==> src/rtl/reward_pkg.sv <==
// Shared types and constants for the reward scheduler: FSM states,
// reward type codes and the LFSR seed/tap mask.
package reward_pkg;

  typedef enum logic [1:0] {
    ST_IDLE   = 2'd0,
    ST_WAIT   = 2'd1,
    ST_SHOW   = 2'd2,
    ST_EFFECT = 2'd3
  } state_t;

  localparam logic [1:0] REW_PROTECT = 2'b01;
  localparam logic [1:0] REW_GRADE   = 2'b10;
  localparam logic [1:0] REW_SLOW    = 2'b11;

  localparam logic [15:0] LFSR_SEED = 16'hACE1;
  // Right-shifting Galois form of x^16 + x^14 + x^13 + x^11
  localparam logic [15:0] LFSR_TAPS = 16'hB400;

  localparam int CNT_W = 11;

  function automatic logic [1:0] map_type(input logic [1:0] raw, input logic slow_en);
    if (raw == 2'b00) return REW_PROTECT;
    if (raw == REW_SLOW && !slow_en) return REW_PROTECT;
    return raw;
  endfunction

endpackage

==> src/rtl/reward_lfsr.sv <==
// Free-running 16-bit Galois LFSR; a non-zero seed keeps it out of the
// all-zero lock-up state.
module reward_lfsr
  import reward_pkg::*;
(
  input  logic        clk,
  input  logic        rst_n,
  output logic [15:0] state
);

  always_ff @(posedge clk or negedge rst_n) begin
    if (!rst_n)
      state <= LFSR_SEED;
    else
      state <= {1'b0, state[15:1]} ^ (state[0] ? LFSR_TAPS : 16'h0000);
  end

endmodule

==> src/rtl/reward_scheduler.sv <==
// Reward spawn/collect/effect scheduler for the snake game.
// Optional macro REWARD_SLOW_EN enables the slow-down reward type.
module reward_scheduler
  import reward_pkg::*;
#(
  parameter int SPAWN_DELAY = 300,
  parameter int LIFETIME    = 500,
  parameter int EFFECT_TIME = 1000,
  parameter int X_MAX       = 37,
  parameter int Y_MAX       = 25
) (
  input  logic       clk,
  input  logic       rst_n,
  input  logic       game_en,
  input  logic       tick,
  input  logic [5:0] head_x,
  input  logic [5:0] head_y,
  output logic       set_require,
  output logic       enable_reward,
  output logic [5:0] random_xpos,
  output logic [5:0] random_ypos,
  output logic [1:0] reward_type,
  output logic       protect_active,
  output logic       slow_active,
  output logic       grade_pulse
);

`ifdef REWARD_SLOW_EN
  localparam logic SLOW_EN = 1'b1;
`else
  localparam logic SLOW_EN = 1'b0;
`endif

  localparam logic [CNT_W-1:0] DELAY_LD  = CNT_W'(SPAWN_DELAY);
  localparam logic [CNT_W-1:0] LIFE_LD   = CNT_W'(LIFETIME);
  localparam logic [CNT_W-1:0] EFFECT_LD = CNT_W'(EFFECT_TIME);
  localparam logic [CNT_W-1:0] CNT_ONE   = CNT_W'(1);

  state_t           state, state_n;
  logic [CNT_W-1:0] cnt, cnt_n;
  logic             set_n, en_n, prot_n, grade_n;
  logic [5:0]       x_n, y_n;
  logic [1:0]       type_n;
  logic [15:0]      lfsr;
  logic             collect, legal;
  logic             lfsr_unused;
`ifdef REWARD_SLOW_EN
  logic             slow_n;
`endif

  reward_lfsr u_lfsr (
    .clk   (clk),
    .rst_n (rst_n),
    .state (lfsr)
  );

  assign lfsr_unused = ^lfsr[15:14];

  always_comb begin
    state_n = state;
    cnt_n   = cnt;
    set_n   = set_require;
    en_n    = enable_reward;
    x_n     = random_xpos;
    y_n     = random_ypos;
    type_n  = reward_type;
    prot_n  = protect_active;
    grade_n = 1'b0;
`ifdef REWARD_SLOW_EN
    slow_n  = slow_active;
`endif
    collect = (head_x == random_xpos) && (head_y == random_ypos);
    legal   = (lfsr[5:0] <= 6'(X_MAX)) && (lfsr[11:6] <= 6'(Y_MAX));

    // Dropping game_en from any active state wins over every other transition
    if (state != ST_IDLE && !game_en) begin
      state_n = ST_IDLE;
      cnt_n   = '0;
      set_n   = 1'b0;
      en_n    = 1'b0;
      x_n     = '0;
      y_n     = '0;
      type_n  = '0;
      prot_n  = 1'b0;
`ifdef REWARD_SLOW_EN
      slow_n  = 1'b0;
`endif
    end else begin
      case (state)
        ST_IDLE: begin
          if (game_en) begin
            state_n = ST_WAIT;
            cnt_n   = DELAY_LD;
            set_n   = 1'b1;
          end
        end
        // A zero counter means a rejected sample: retry every clock
        ST_WAIT: begin
          if (cnt == '0 || (tick && cnt == CNT_ONE)) begin
            if (legal) begin
              x_n     = lfsr[5:0];
              y_n     = lfsr[11:6];
              type_n  = map_type(lfsr[13:12], SLOW_EN);
              en_n    = 1'b1;
              state_n = ST_SHOW;
              cnt_n   = LIFE_LD;
            end else begin
              cnt_n = '0;
            end
          end else if (tick) begin
            cnt_n = cnt - CNT_ONE;
          end
        end
        ST_SHOW: begin
          if (collect) begin
            en_n = 1'b0;
            if (reward_type == REW_GRADE) begin
              grade_n = 1'b1;
              state_n = ST_WAIT;
              cnt_n   = DELAY_LD;
            end else begin
              state_n = ST_EFFECT;
              cnt_n   = EFFECT_LD;
`ifdef REWARD_SLOW_EN
              if (reward_type == REW_SLOW) slow_n = 1'b1;
              else prot_n = 1'b1;
`else
              prot_n = 1'b1;
`endif
            end
          end else if (tick) begin
            if (cnt == CNT_ONE) begin
              en_n    = 1'b0;
              state_n = ST_WAIT;
              cnt_n   = DELAY_LD;
            end else begin
              cnt_n = cnt - CNT_ONE;
            end
          end
        end
        ST_EFFECT: begin
          if (tick) begin
            if (cnt == CNT_ONE) begin
              prot_n  = 1'b0;
`ifdef REWARD_SLOW_EN
              slow_n  = 1'b0;
`endif
              state_n = ST_WAIT;
              cnt_n   = DELAY_LD;
            end else begin
              cnt_n = cnt - CNT_ONE;
            end
          end
        end
        default: state_n = ST_IDLE;
      endcase
    end
  end

  always_ff @(posedge clk or negedge rst_n) begin
    if (!rst_n) begin
      state          <= ST_IDLE;
      cnt            <= '0;
      set_require    <= 1'b0;
      enable_reward  <= 1'b0;
      random_xpos    <= '0;
      random_ypos    <= '0;
      reward_type    <= '0;
      protect_active <= 1'b0;
      grade_pulse    <= 1'b0;
`ifdef REWARD_SLOW_EN
      slow_active    <= 1'b0;
`endif
    end else begin
      state          <= state_n;
      cnt            <= cnt_n;
      set_require    <= set_n;
      enable_reward  <= en_n;
      random_xpos    <= x_n;
      random_ypos    <= y_n;
      reward_type    <= type_n;
      protect_active <= prot_n;
      grade_pulse    <= grade_n;
`ifdef REWARD_SLOW_EN
      slow_active    <= slow_n;
`endif
    end
  end

`ifndef REWARD_SLOW_EN
  assign slow_active = 1'b0;
`endif

endmodule

==> config.mk <==
export PLATFORM = asap7
export DESIGN_NAME = reward_scheduler
export DESIGN_NICKNAME = d
export VERILOG_FILES = /design/src/rtl/reward_pkg.sv /design/src/rtl/reward_lfsr.sv /design/src/rtl/reward_scheduler.sv
export SDC_FILE = /design/constraint.sdc
export NUM_CORES = 1
export LEC_CHECK = 0
export CORE_ASPECT_RATIO = 2
export CORE_UTILIZATION = 26
export CORNER = BC
export CTS_CLUSTER_SIZE = 24
export DETAILED_ROUTE_END_ITERATION = 7
export DONT_BUFFER_PORTS = 1
export SLEW_MARGIN = 20
export SYNTH_ARGS = -nofsm -noshare
export SYNTH_HDL_FRONTEND = slang
export SYNTH_SLANG_ARGS = --single-unit
==> constraint.sdc <==
# times in ps, capacitances in fF
create_clock -name clk -period 395 [get_ports clk]
set_input_delay 39.5 -clock clk [delete_from_list [all_inputs] [get_ports clk]]
set_output_delay 39.5 -clock clk [all_outputs]
set_load 1 [all_outputs]
== After elaboration in Yosys (flattened, before gate mapping) ==
Index checks and enable logic that the tools add are counted.

* Logic and storage cells: 120
* Register bits after elaboration: 47

* Equality and inequality tests: 18
* $lt $le $gt $ge: 2
* Bitwise gates (word level): 1
* Reductions and logical operators: 23
* Add/sub/neg operators: 1
* Multiplexer cells: 65

{| class="wikitable"
|+ Operators with widths
! operator !! count
|-
| $mux 11 || 7
|-
| $mux 6 || 8
|-
| $pmux 11 s4 || 1
|-
| $mux 2 || 16
|-
| $mux 1 || 27
|-
| $ne 3x3->1 const B || 7
|-
| $mux 16 || 1
|-
| $xor 15x16->16 || 1
|-
| $eq 6x6->1 || 2
|-
| $ne 4x4->1 const B || 3
|-
| $reduce_bool 2->1 || 6
|-
| $eq 11x1->1 const B || 1
|-
| $logic_not 11->1 || 1
|-
| $sub 11x1->11 const B || 1
|-
| $mux 10 || 1
|-
| $reduce_and 5->1 || 2
|-
| $mux 9 || 1
|-
| $eq 2x2->1 const B || 4
|-
| $pmux 2 s4 || 1
|-
| $le 6x5->1 const B || 1
|-
| $le 6x6->1 const B || 1
|-
| $reduce_and 3->1 || 2
|-
| $reduce_bool 3->1 || 2
|-
| $logic_and 1x1->1 || 4
|-
| other kinds (6) || 9
|}

== Longest topological paths before layout ==
* Word-level depth: 17
* Depth in mapped cells: 8
* Mapped depth without buffers: 6

== Modules after synthesis ==
A second synthesis with hierarchy kept.

* Cells, all modules: 298
* Area, all modules: 41.640 µm²

{| class="wikitable"
|+ By module, submodules not included
! module !! seq. area each (µm²) !! cells an instance !! area each (µm²) !! instances
|-
| reward_scheduler || 11.751 || 262 || 34.307 || 1
|-
| reward_lfsr || 6.065 || 36 || 7.334 || 1
|}

== Worst setup path before layout ==
No wires, ideal clock.

* Path type: register -> register
* Start: register cnt[1]
* End: register random_xpos[0]
* Setup time: 15.9 ps
* Stages on the path, launching flop included: 8
* Arrival time: 216.4 ps
* Clock period less this slack: 232.3 ps
* Data required time: 379.1 ps
* Path buffers: 1
* Setup slack: 162.7 ps
* Path through: DFFASRHQNx1 > AND4x2 > AND3x1 > AO21x1 > AND2x2 > NAND2x1 > BUFx6f > OAI22x1

* Cells in the longest elaborated chain, start to end: 5

{| class="wikitable"
|+ RTL lines
! item !! line !! source
|-
| from (decl) || reward_scheduler.sv:40 || <nowiki>logic [CNT_W-1:0] cnt, cnt_n;</nowiki>
|-
| from (signal assigned) || reward_scheduler.sv:176 || <nowiki>cnt <= cnt_n;</nowiki>
|-
| $eq 11x1->1 || reward_scheduler.sv:99 || <nowiki>if (cnt == '0 || (tick && cnt == CNT_ONE)) begin</nowiki>
|-
| $logic_and 1x1->1 || reward_scheduler.sv:99 ||
|-
| $logic_or 1x1->1 (*) || reward_scheduler.sv:99 ||
|-
| $reduce_bool 2->1 (no line) (*) || -- ||
|-
| $reduce_and 3->1 (no line) (*) || -- ||
|-
| to (signal assigned) || reward_scheduler.sv:179 || <nowiki>random_xpos <= x_n;</nowiki>
|-
| to (decl) || reward_scheduler.sv:20 || <nowiki>output logic [5:0] random_xpos,</nowiki>
|}

Every way passes the cells marked *; elsewhere a longest branch is shown, timed or not.
A chain may end at the register's enable or synchronous reset.

== Worst setup path after layout ==
* Start: register cnt[2]
* End: register random_xpos[2]

Same word-level chain as after synthesis.

==> report_table.html <==
<table>
<tr><th>Metric</th><th>Value</th></tr>
<tr><th colspan="2">Status</th></tr>
<tr><td>Outcome</td><td>finished, final reports clean</td></tr>
<tr><th colspan="2">STA</th></tr>
<tr><td>Number of endpoints failing setup at the final stage</td><td>0</td></tr>
<tr><td>Slew HR</td><td>46.0%</td></tr>
<tr><td>Highest achievable clock rate</td><td>~3.7 GHz</td></tr>
<tr><td>RSZ-0062 raised after global routing</td><td>false</td></tr>
<tr><td>Slew @ Worst Pin</td><td>between 150 and 200 ps</td></tr>
<tr><td>Final number of hold-violating endpoints</td><td>0</td></tr>
<tr><td>Number of max-slew violations in the final report</td><td>0</td></tr>
<tr><td>Share of the cycle needed by the critical path after routing</td><td>between 60% and 70%</td></tr>
<tr><td>Maximum clock skew at final layout</td><td>2.97 ps</td></tr>
<tr><td>PnR worst setup slack</td><td>127 ps</td></tr>
<tr><td>Post-layout minimum cycle time</td><td>between 200 and 300 ps</td></tr>
<tr><td>Total Negative Setup Slacks</td><td>0 ps</td></tr>
<tr><th colspan="2">Logic synthesis</th></tr>
<tr><td>Mean Syn Cell Area</td><td>between 0.1 and 0.15 um2</td></tr>
<tr><td>Share of flip-flops with an asynchronous set or reset</td><td>100%</td></tr>
<tr><td>Summed instance area of the synthesized netlist</td><td>40.6 um2</td></tr>
<tr><td>Primary FF master, synth</td><td>DFFASRHQNx1</td></tr>
<tr><td>Number of instances in the synthesized netlist</td><td>278</td></tr>
<tr><td>Number of distinct library cells after synthesis</td><td>37</td></tr>
<tr><td>Synth warnings</td><td>1</td></tr>
<tr><td>Part of the Yosys area used for sequential elements</td><td>43.9%</td></tr>
<tr><td>Number of storage elements in the synthesis netlist</td><td>47</td></tr>
<tr><th colspan="2">Clock network</th></tr>
<tr><td>Root cell of the clock tree</td><td>BUFx4</td></tr>
<tr><td>Post-CTS Setup Inserts</td><td>0</td></tr>
<tr><td>Quantity of gates resized following cts</td><td>0</td></tr>
<tr><td>Clock slew seen by the registers of the worst setup and hold paths</td><td>21 ps</td></tr>
<tr><td>Clock buffer count from CTS</td><td>5</td></tr>
<tr><td>TritonCTS sink count</td><td>47</td></tr>
<tr><td>Cts-stage hold buffer count</td><td>2</td></tr>
<tr><td>Maximum clock insertion buffer count</td><td>2</td></tr>
<tr><td>CTS H-tree lvls</td><td>2</td></tr>
<tr><td>Worst-Skew Late Latency</td><td>approximately 43 ps</td></tr>
<tr><td>CTS tree</td><td>done</td></tr>
<tr><th colspan="2">Floorplan</th></tr>
<tr><td>Effective utilization at floorplan</td><td>26.3%</td></tr>
<tr><td>Die width</td><td>between 10 and 15 um</td></tr>
<tr><td>Number of standard-cell rows in the floorplan</td><td>65</td></tr>
<tr><td>Top-level I/O count</td><td>35</td></tr>
<tr><td>Die outline height</td><td>19.7 um</td></tr>
<tr><td>Area of the die</td><td>213 um2</td></tr>
<tr><td>Floorplan core area</td><td>approximately 150 um2</td></tr>
<tr><th colspan="2">Global routing</th></tr>
<tr><td>First-pass GRT wire length</td><td>1370 um</td></tr>
<tr><td>Largest net degree at the start of global routing</td><td>48</td></tr>
<tr><td>Total global-route track usage</td><td>5.14%</td></tr>
<tr><td>Total congestion overflow after global routing</td><td>0</td></tr>
<tr><td>Via count of the first global-routing pass</td><td>~2500</td></tr>
<tr><th colspan="2">Critical path</th></tr>
<tr><td>Length in cells of the worst reg-to-reg path</td><td>6</td></tr>
<tr><td>Worst path top cell family by delay</td><td>simple AND/OR/NAND/NOR gates</td></tr>
<tr><td>CP bufs+invs</td><td>0</td></tr>
<tr><td>Register-to-register setup slack</td><td>127 ps</td></tr>
<tr><td>Worst Setup Path Type</td><td>reg -&gt; reg</td></tr>
<tr><td>Reg-to-reg critical path endpoint</td><td>random_xpos[2]</td></tr>
<tr><td>Worst stage delay on the critical path</td><td>61 ps</td></tr>
<tr><td>Endpoint kind of the worst setup timing path</td><td>register</td></tr>
<tr><td>Crit Reg-Reg Startpoint</td><td>cnt[2]</td></tr>
<tr><td>WP data arrival</td><td>296 ps</td></tr>
<tr><td>Standard cell with the maximum stage delay on the critical path</td><td>DFFASRHQNx1</td></tr>
<tr><td>Required time at the endpoint of the critical path</td><td>423 ps</td></tr>
<tr><td>Max Fanout on Critical Path</td><td>13</td></tr>
<tr><td>CP cell instances</td><td>AND4x2 &gt; AND3x1 &gt; AO21x1 &gt; AND2x2 &gt; NAND2x1 &gt; OAI22x1</td></tr>
<tr><td>Worst Setup Start Kind</td><td>register</td></tr>
<tr><th colspan="2">Pwr</th></tr>
<tr><td>Worst IR drop on VDD</td><td>3.03 mV</td></tr>
<tr><td>Pleak</td><td>about 20 nW</td></tr>
<tr><td>Gate power share</td><td>49.6%</td></tr>
<tr><td>Clock share of power</td><td>19.1%</td></tr>
<tr><td>Cell internal power dissipation</td><td>approximately 0.00037 W</td></tr>
<tr><td>Switching part of the total</td><td>between 40 and 50%</td></tr>
<tr><td>Power per Cell Area</td><td>13400 nW/um2</td></tr>
<tr><td>Total power of the final layout</td><td>just over 0.0006 W</td></tr>
<tr><td>Switching power</td><td>0.000254 W</td></tr>
<tr><td>Relative contribution of sequential cells to total power</td><td>31.3%</td></tr>
<tr><th colspan="2">Drt</th></tr>
<tr><td>Remaining number of nets flagged by the antenna check after routing</td><td>0</td></tr>
<tr><td>Via count</td><td>about 2600</td></tr>
<tr><td>Post-DR vias/cell</td><td>5.81</td></tr>
<tr><td>Avg WL per Cell</td><td>1.98 um</td></tr>
<tr><td>Wirelength, routed</td><td>894 um</td></tr>
<tr><td>Starting DRC count in detailed routing</td><td>69</td></tr>
<tr><td>Length of the first detailed-routing pass in iterations</td><td>4</td></tr>
<tr><td>Remaining routing DRC violations</td><td>0</td></tr>
<tr><th colspan="2">Job</th></tr>
<tr><td>Number of max-cap violations</td><td>0</td></tr>
<tr><th colspan="2">Place</th></tr>
<tr><td>Number of buffer cells added on primary ports</td><td>0</td></tr>
<tr><td>Setup Slack @ Placement</td><td>between 100 and 150 ps</td></tr>
<tr><td>Post-detailed-placement half-perimeter wirelength</td><td>717 um</td></tr>
<tr><td>GPL Wtd Cong</td><td>0.520</td></tr>
<tr><th colspan="2">Hold path</th></tr>
<tr><td>End point of the most critical hold path</td><td>state[1]</td></tr>
<tr><td>HP Start</td><td>game_en</td></tr>
<tr><td>Class of the tightest hold or removal check</td><td>in -&gt; reg</td></tr>
<tr><td>Worst Hold Path Cells</td><td>2</td></tr>
<tr><th colspan="2">Finish</th></tr>
<tr><td>Final #Nets</td><td>336</td></tr>
<tr><td>Final Util</td><td>between 20% and 30%</td></tr>
<tr><td>Synth-to-Final Area Change</td><td>14.0%</td></tr>
<tr><td>Antenna diode count</td><td>0</td></tr>
<tr><td>Proportion of layout cells with a drive suffix above 1</td><td>around a quarter</td></tr>
</table>
-- how the worst max path moves through the flow --
stage / start / end / slack, ps / cells past startpoint
4_1_cts: cnt[2] / random_xpos[3] / 130 / 6
3_3_place_gp: cnt[2] / random_xpos[4] / 137 / 6
5_1_grt: cnt[2] / random_xpos[2] / 121 / 6
3_5_place_dp: cnt[2] / random_xpos[3] / 133 / 6
2_1_floorplan: cnt[1] / random_xpos[0] / 163 / 7
6_report: cnt[2] / random_xpos[2] / 127 / 6
-- power groups by stage --
stage,Clock [W],Sequential (W),Combinational [W]
floorplan,0,0.000179,0.000305
global placement,0,0.000197,0.000300
detailed placement,0,0.000198,0.000302
CTS,0.000121,0.000194,0.000307
global route,0.000126,0.000197,0.000318
finish,0.000119,0.000194,0.000309
-- routing by layer --
| layer | vias to the layer above | routed length [um] | global-route usage (%) |
|---|---|---|---|
| M1 | 975 | - | - |
| M2 | 1502 | 244 | 7.73 |
| M3 | 120 | 555 | 13.4 |
| M4 | 25 | 63 | 1.68 |
| M5 | 0 | 30 | 1.52 |
| M6 | 0 | 0 | 0 |
| M7 | - | 0 | 0 |
-- kinds of logic (layout without fill, tap and decap cells) --
group                      count (synthesis)  after routing  share of synthesized area, %
xor gates and xnor gates                  21             21                          8.29
and+or+nand+nor                           79             79                          18.4
DFF                                       47             47                          43.9
AOI/OAI and AO/OA                         65             65                          20.5
adders and majority gates                  1              1                         0.323
other                                      2             48                         0.215
buffers and inverters                     63             60                          8.44
-- cell type report --
class	count	area, um2
multi-input cells	166	19.3
fillers	734	108
clock inverters	1	0.0729
repair buffers	2	0.146
clock buffers	7	0.919
tie cells	48	2.10
well taps	130	3.79
flip-flops and latches	47	17.8
inverters	50	2.19
-- Yosys cell counts (2+ instances only) --
master	count	area, um2
INVx1	50	2.19
DFFASRHQNx1	47	17.8
AND2x2	19	1.66
XNOR2x2	18	2.89
OAI22x1	16	2.33
AND3x1	14	1.22
AO21x1	11	0.962
NAND2x1	11	0.962
OA211x2	10	1.17
OR4x1	10	1.02
NOR2x1	9	0.787
OA21x2	8	0.816
BUFx2	7	0.510
OR3x1	7	0.612
AO32x1	4	0.467
AOI21x1	4	0.467
AO221x1	3	0.437
BUFx6f	3	0.437
OR2x2	3	0.262
XOR2x2	3	0.481
AO211x2	2	0.467
AOI211x1	2	0.350
BUFx3	2	0.175
NOR3x1	2	0.321
-- state kept, by name, indices dropped and copies added, names as in the netlist --
| register | cells |
|---|---|
| random_ypos | 6 |
| set_require | 1 |
| state | 2 |
| grade_pulse | 1 |
| reward_type | 2 |
| cnt | 11 |
| u_lfsr.state | 16 |
| random_xpos | 6 |
| enable_reward | 1 |
| protect_active | 1 |
-- cell usage in the layout (no fill, tap or decap) --
cell	instances
AO211x2	2
MAJx2	1
AO21x1	11
OR4x1	10
OR3x1	7
AOI211x1	2
AO31x2	1
NAND2x1	11
OA21x2	8
TIEHIx1	47
OR2x2	3
BUFx2	2
AND5x2	1
DFFASRHQNx1	47
AO222x2	1
BUFx4	5
INVx1	50
AOI21x1	4
AND4x1	1
XNOR2x2	18
OAI22x1	16
NOR3x1	2
AND3x1	14
AO22x1	1
INVx3	1
AO221x2	1
OA211x2	10
AND4x2	1
AO221x1	3
AND2x2	19
AO32x1	4
BUFx8	1
XOR2x2	3
OR5x1	1
BUFx12	1
TIELOx1	1
NOR2x1	9
AOI22x1	1
-- stage by stage --
step                cells  area [um2]  hold WS, ps
CTS                   451        46.3         4.88
global route          451        46.3         6.96
global placement      441        45.2         24.3
floorplan             324        42.6         13.7
finish                451        46.3         7.33
detailed placement    441        45.2         23.8
Power figures use the tool's default switching activity.
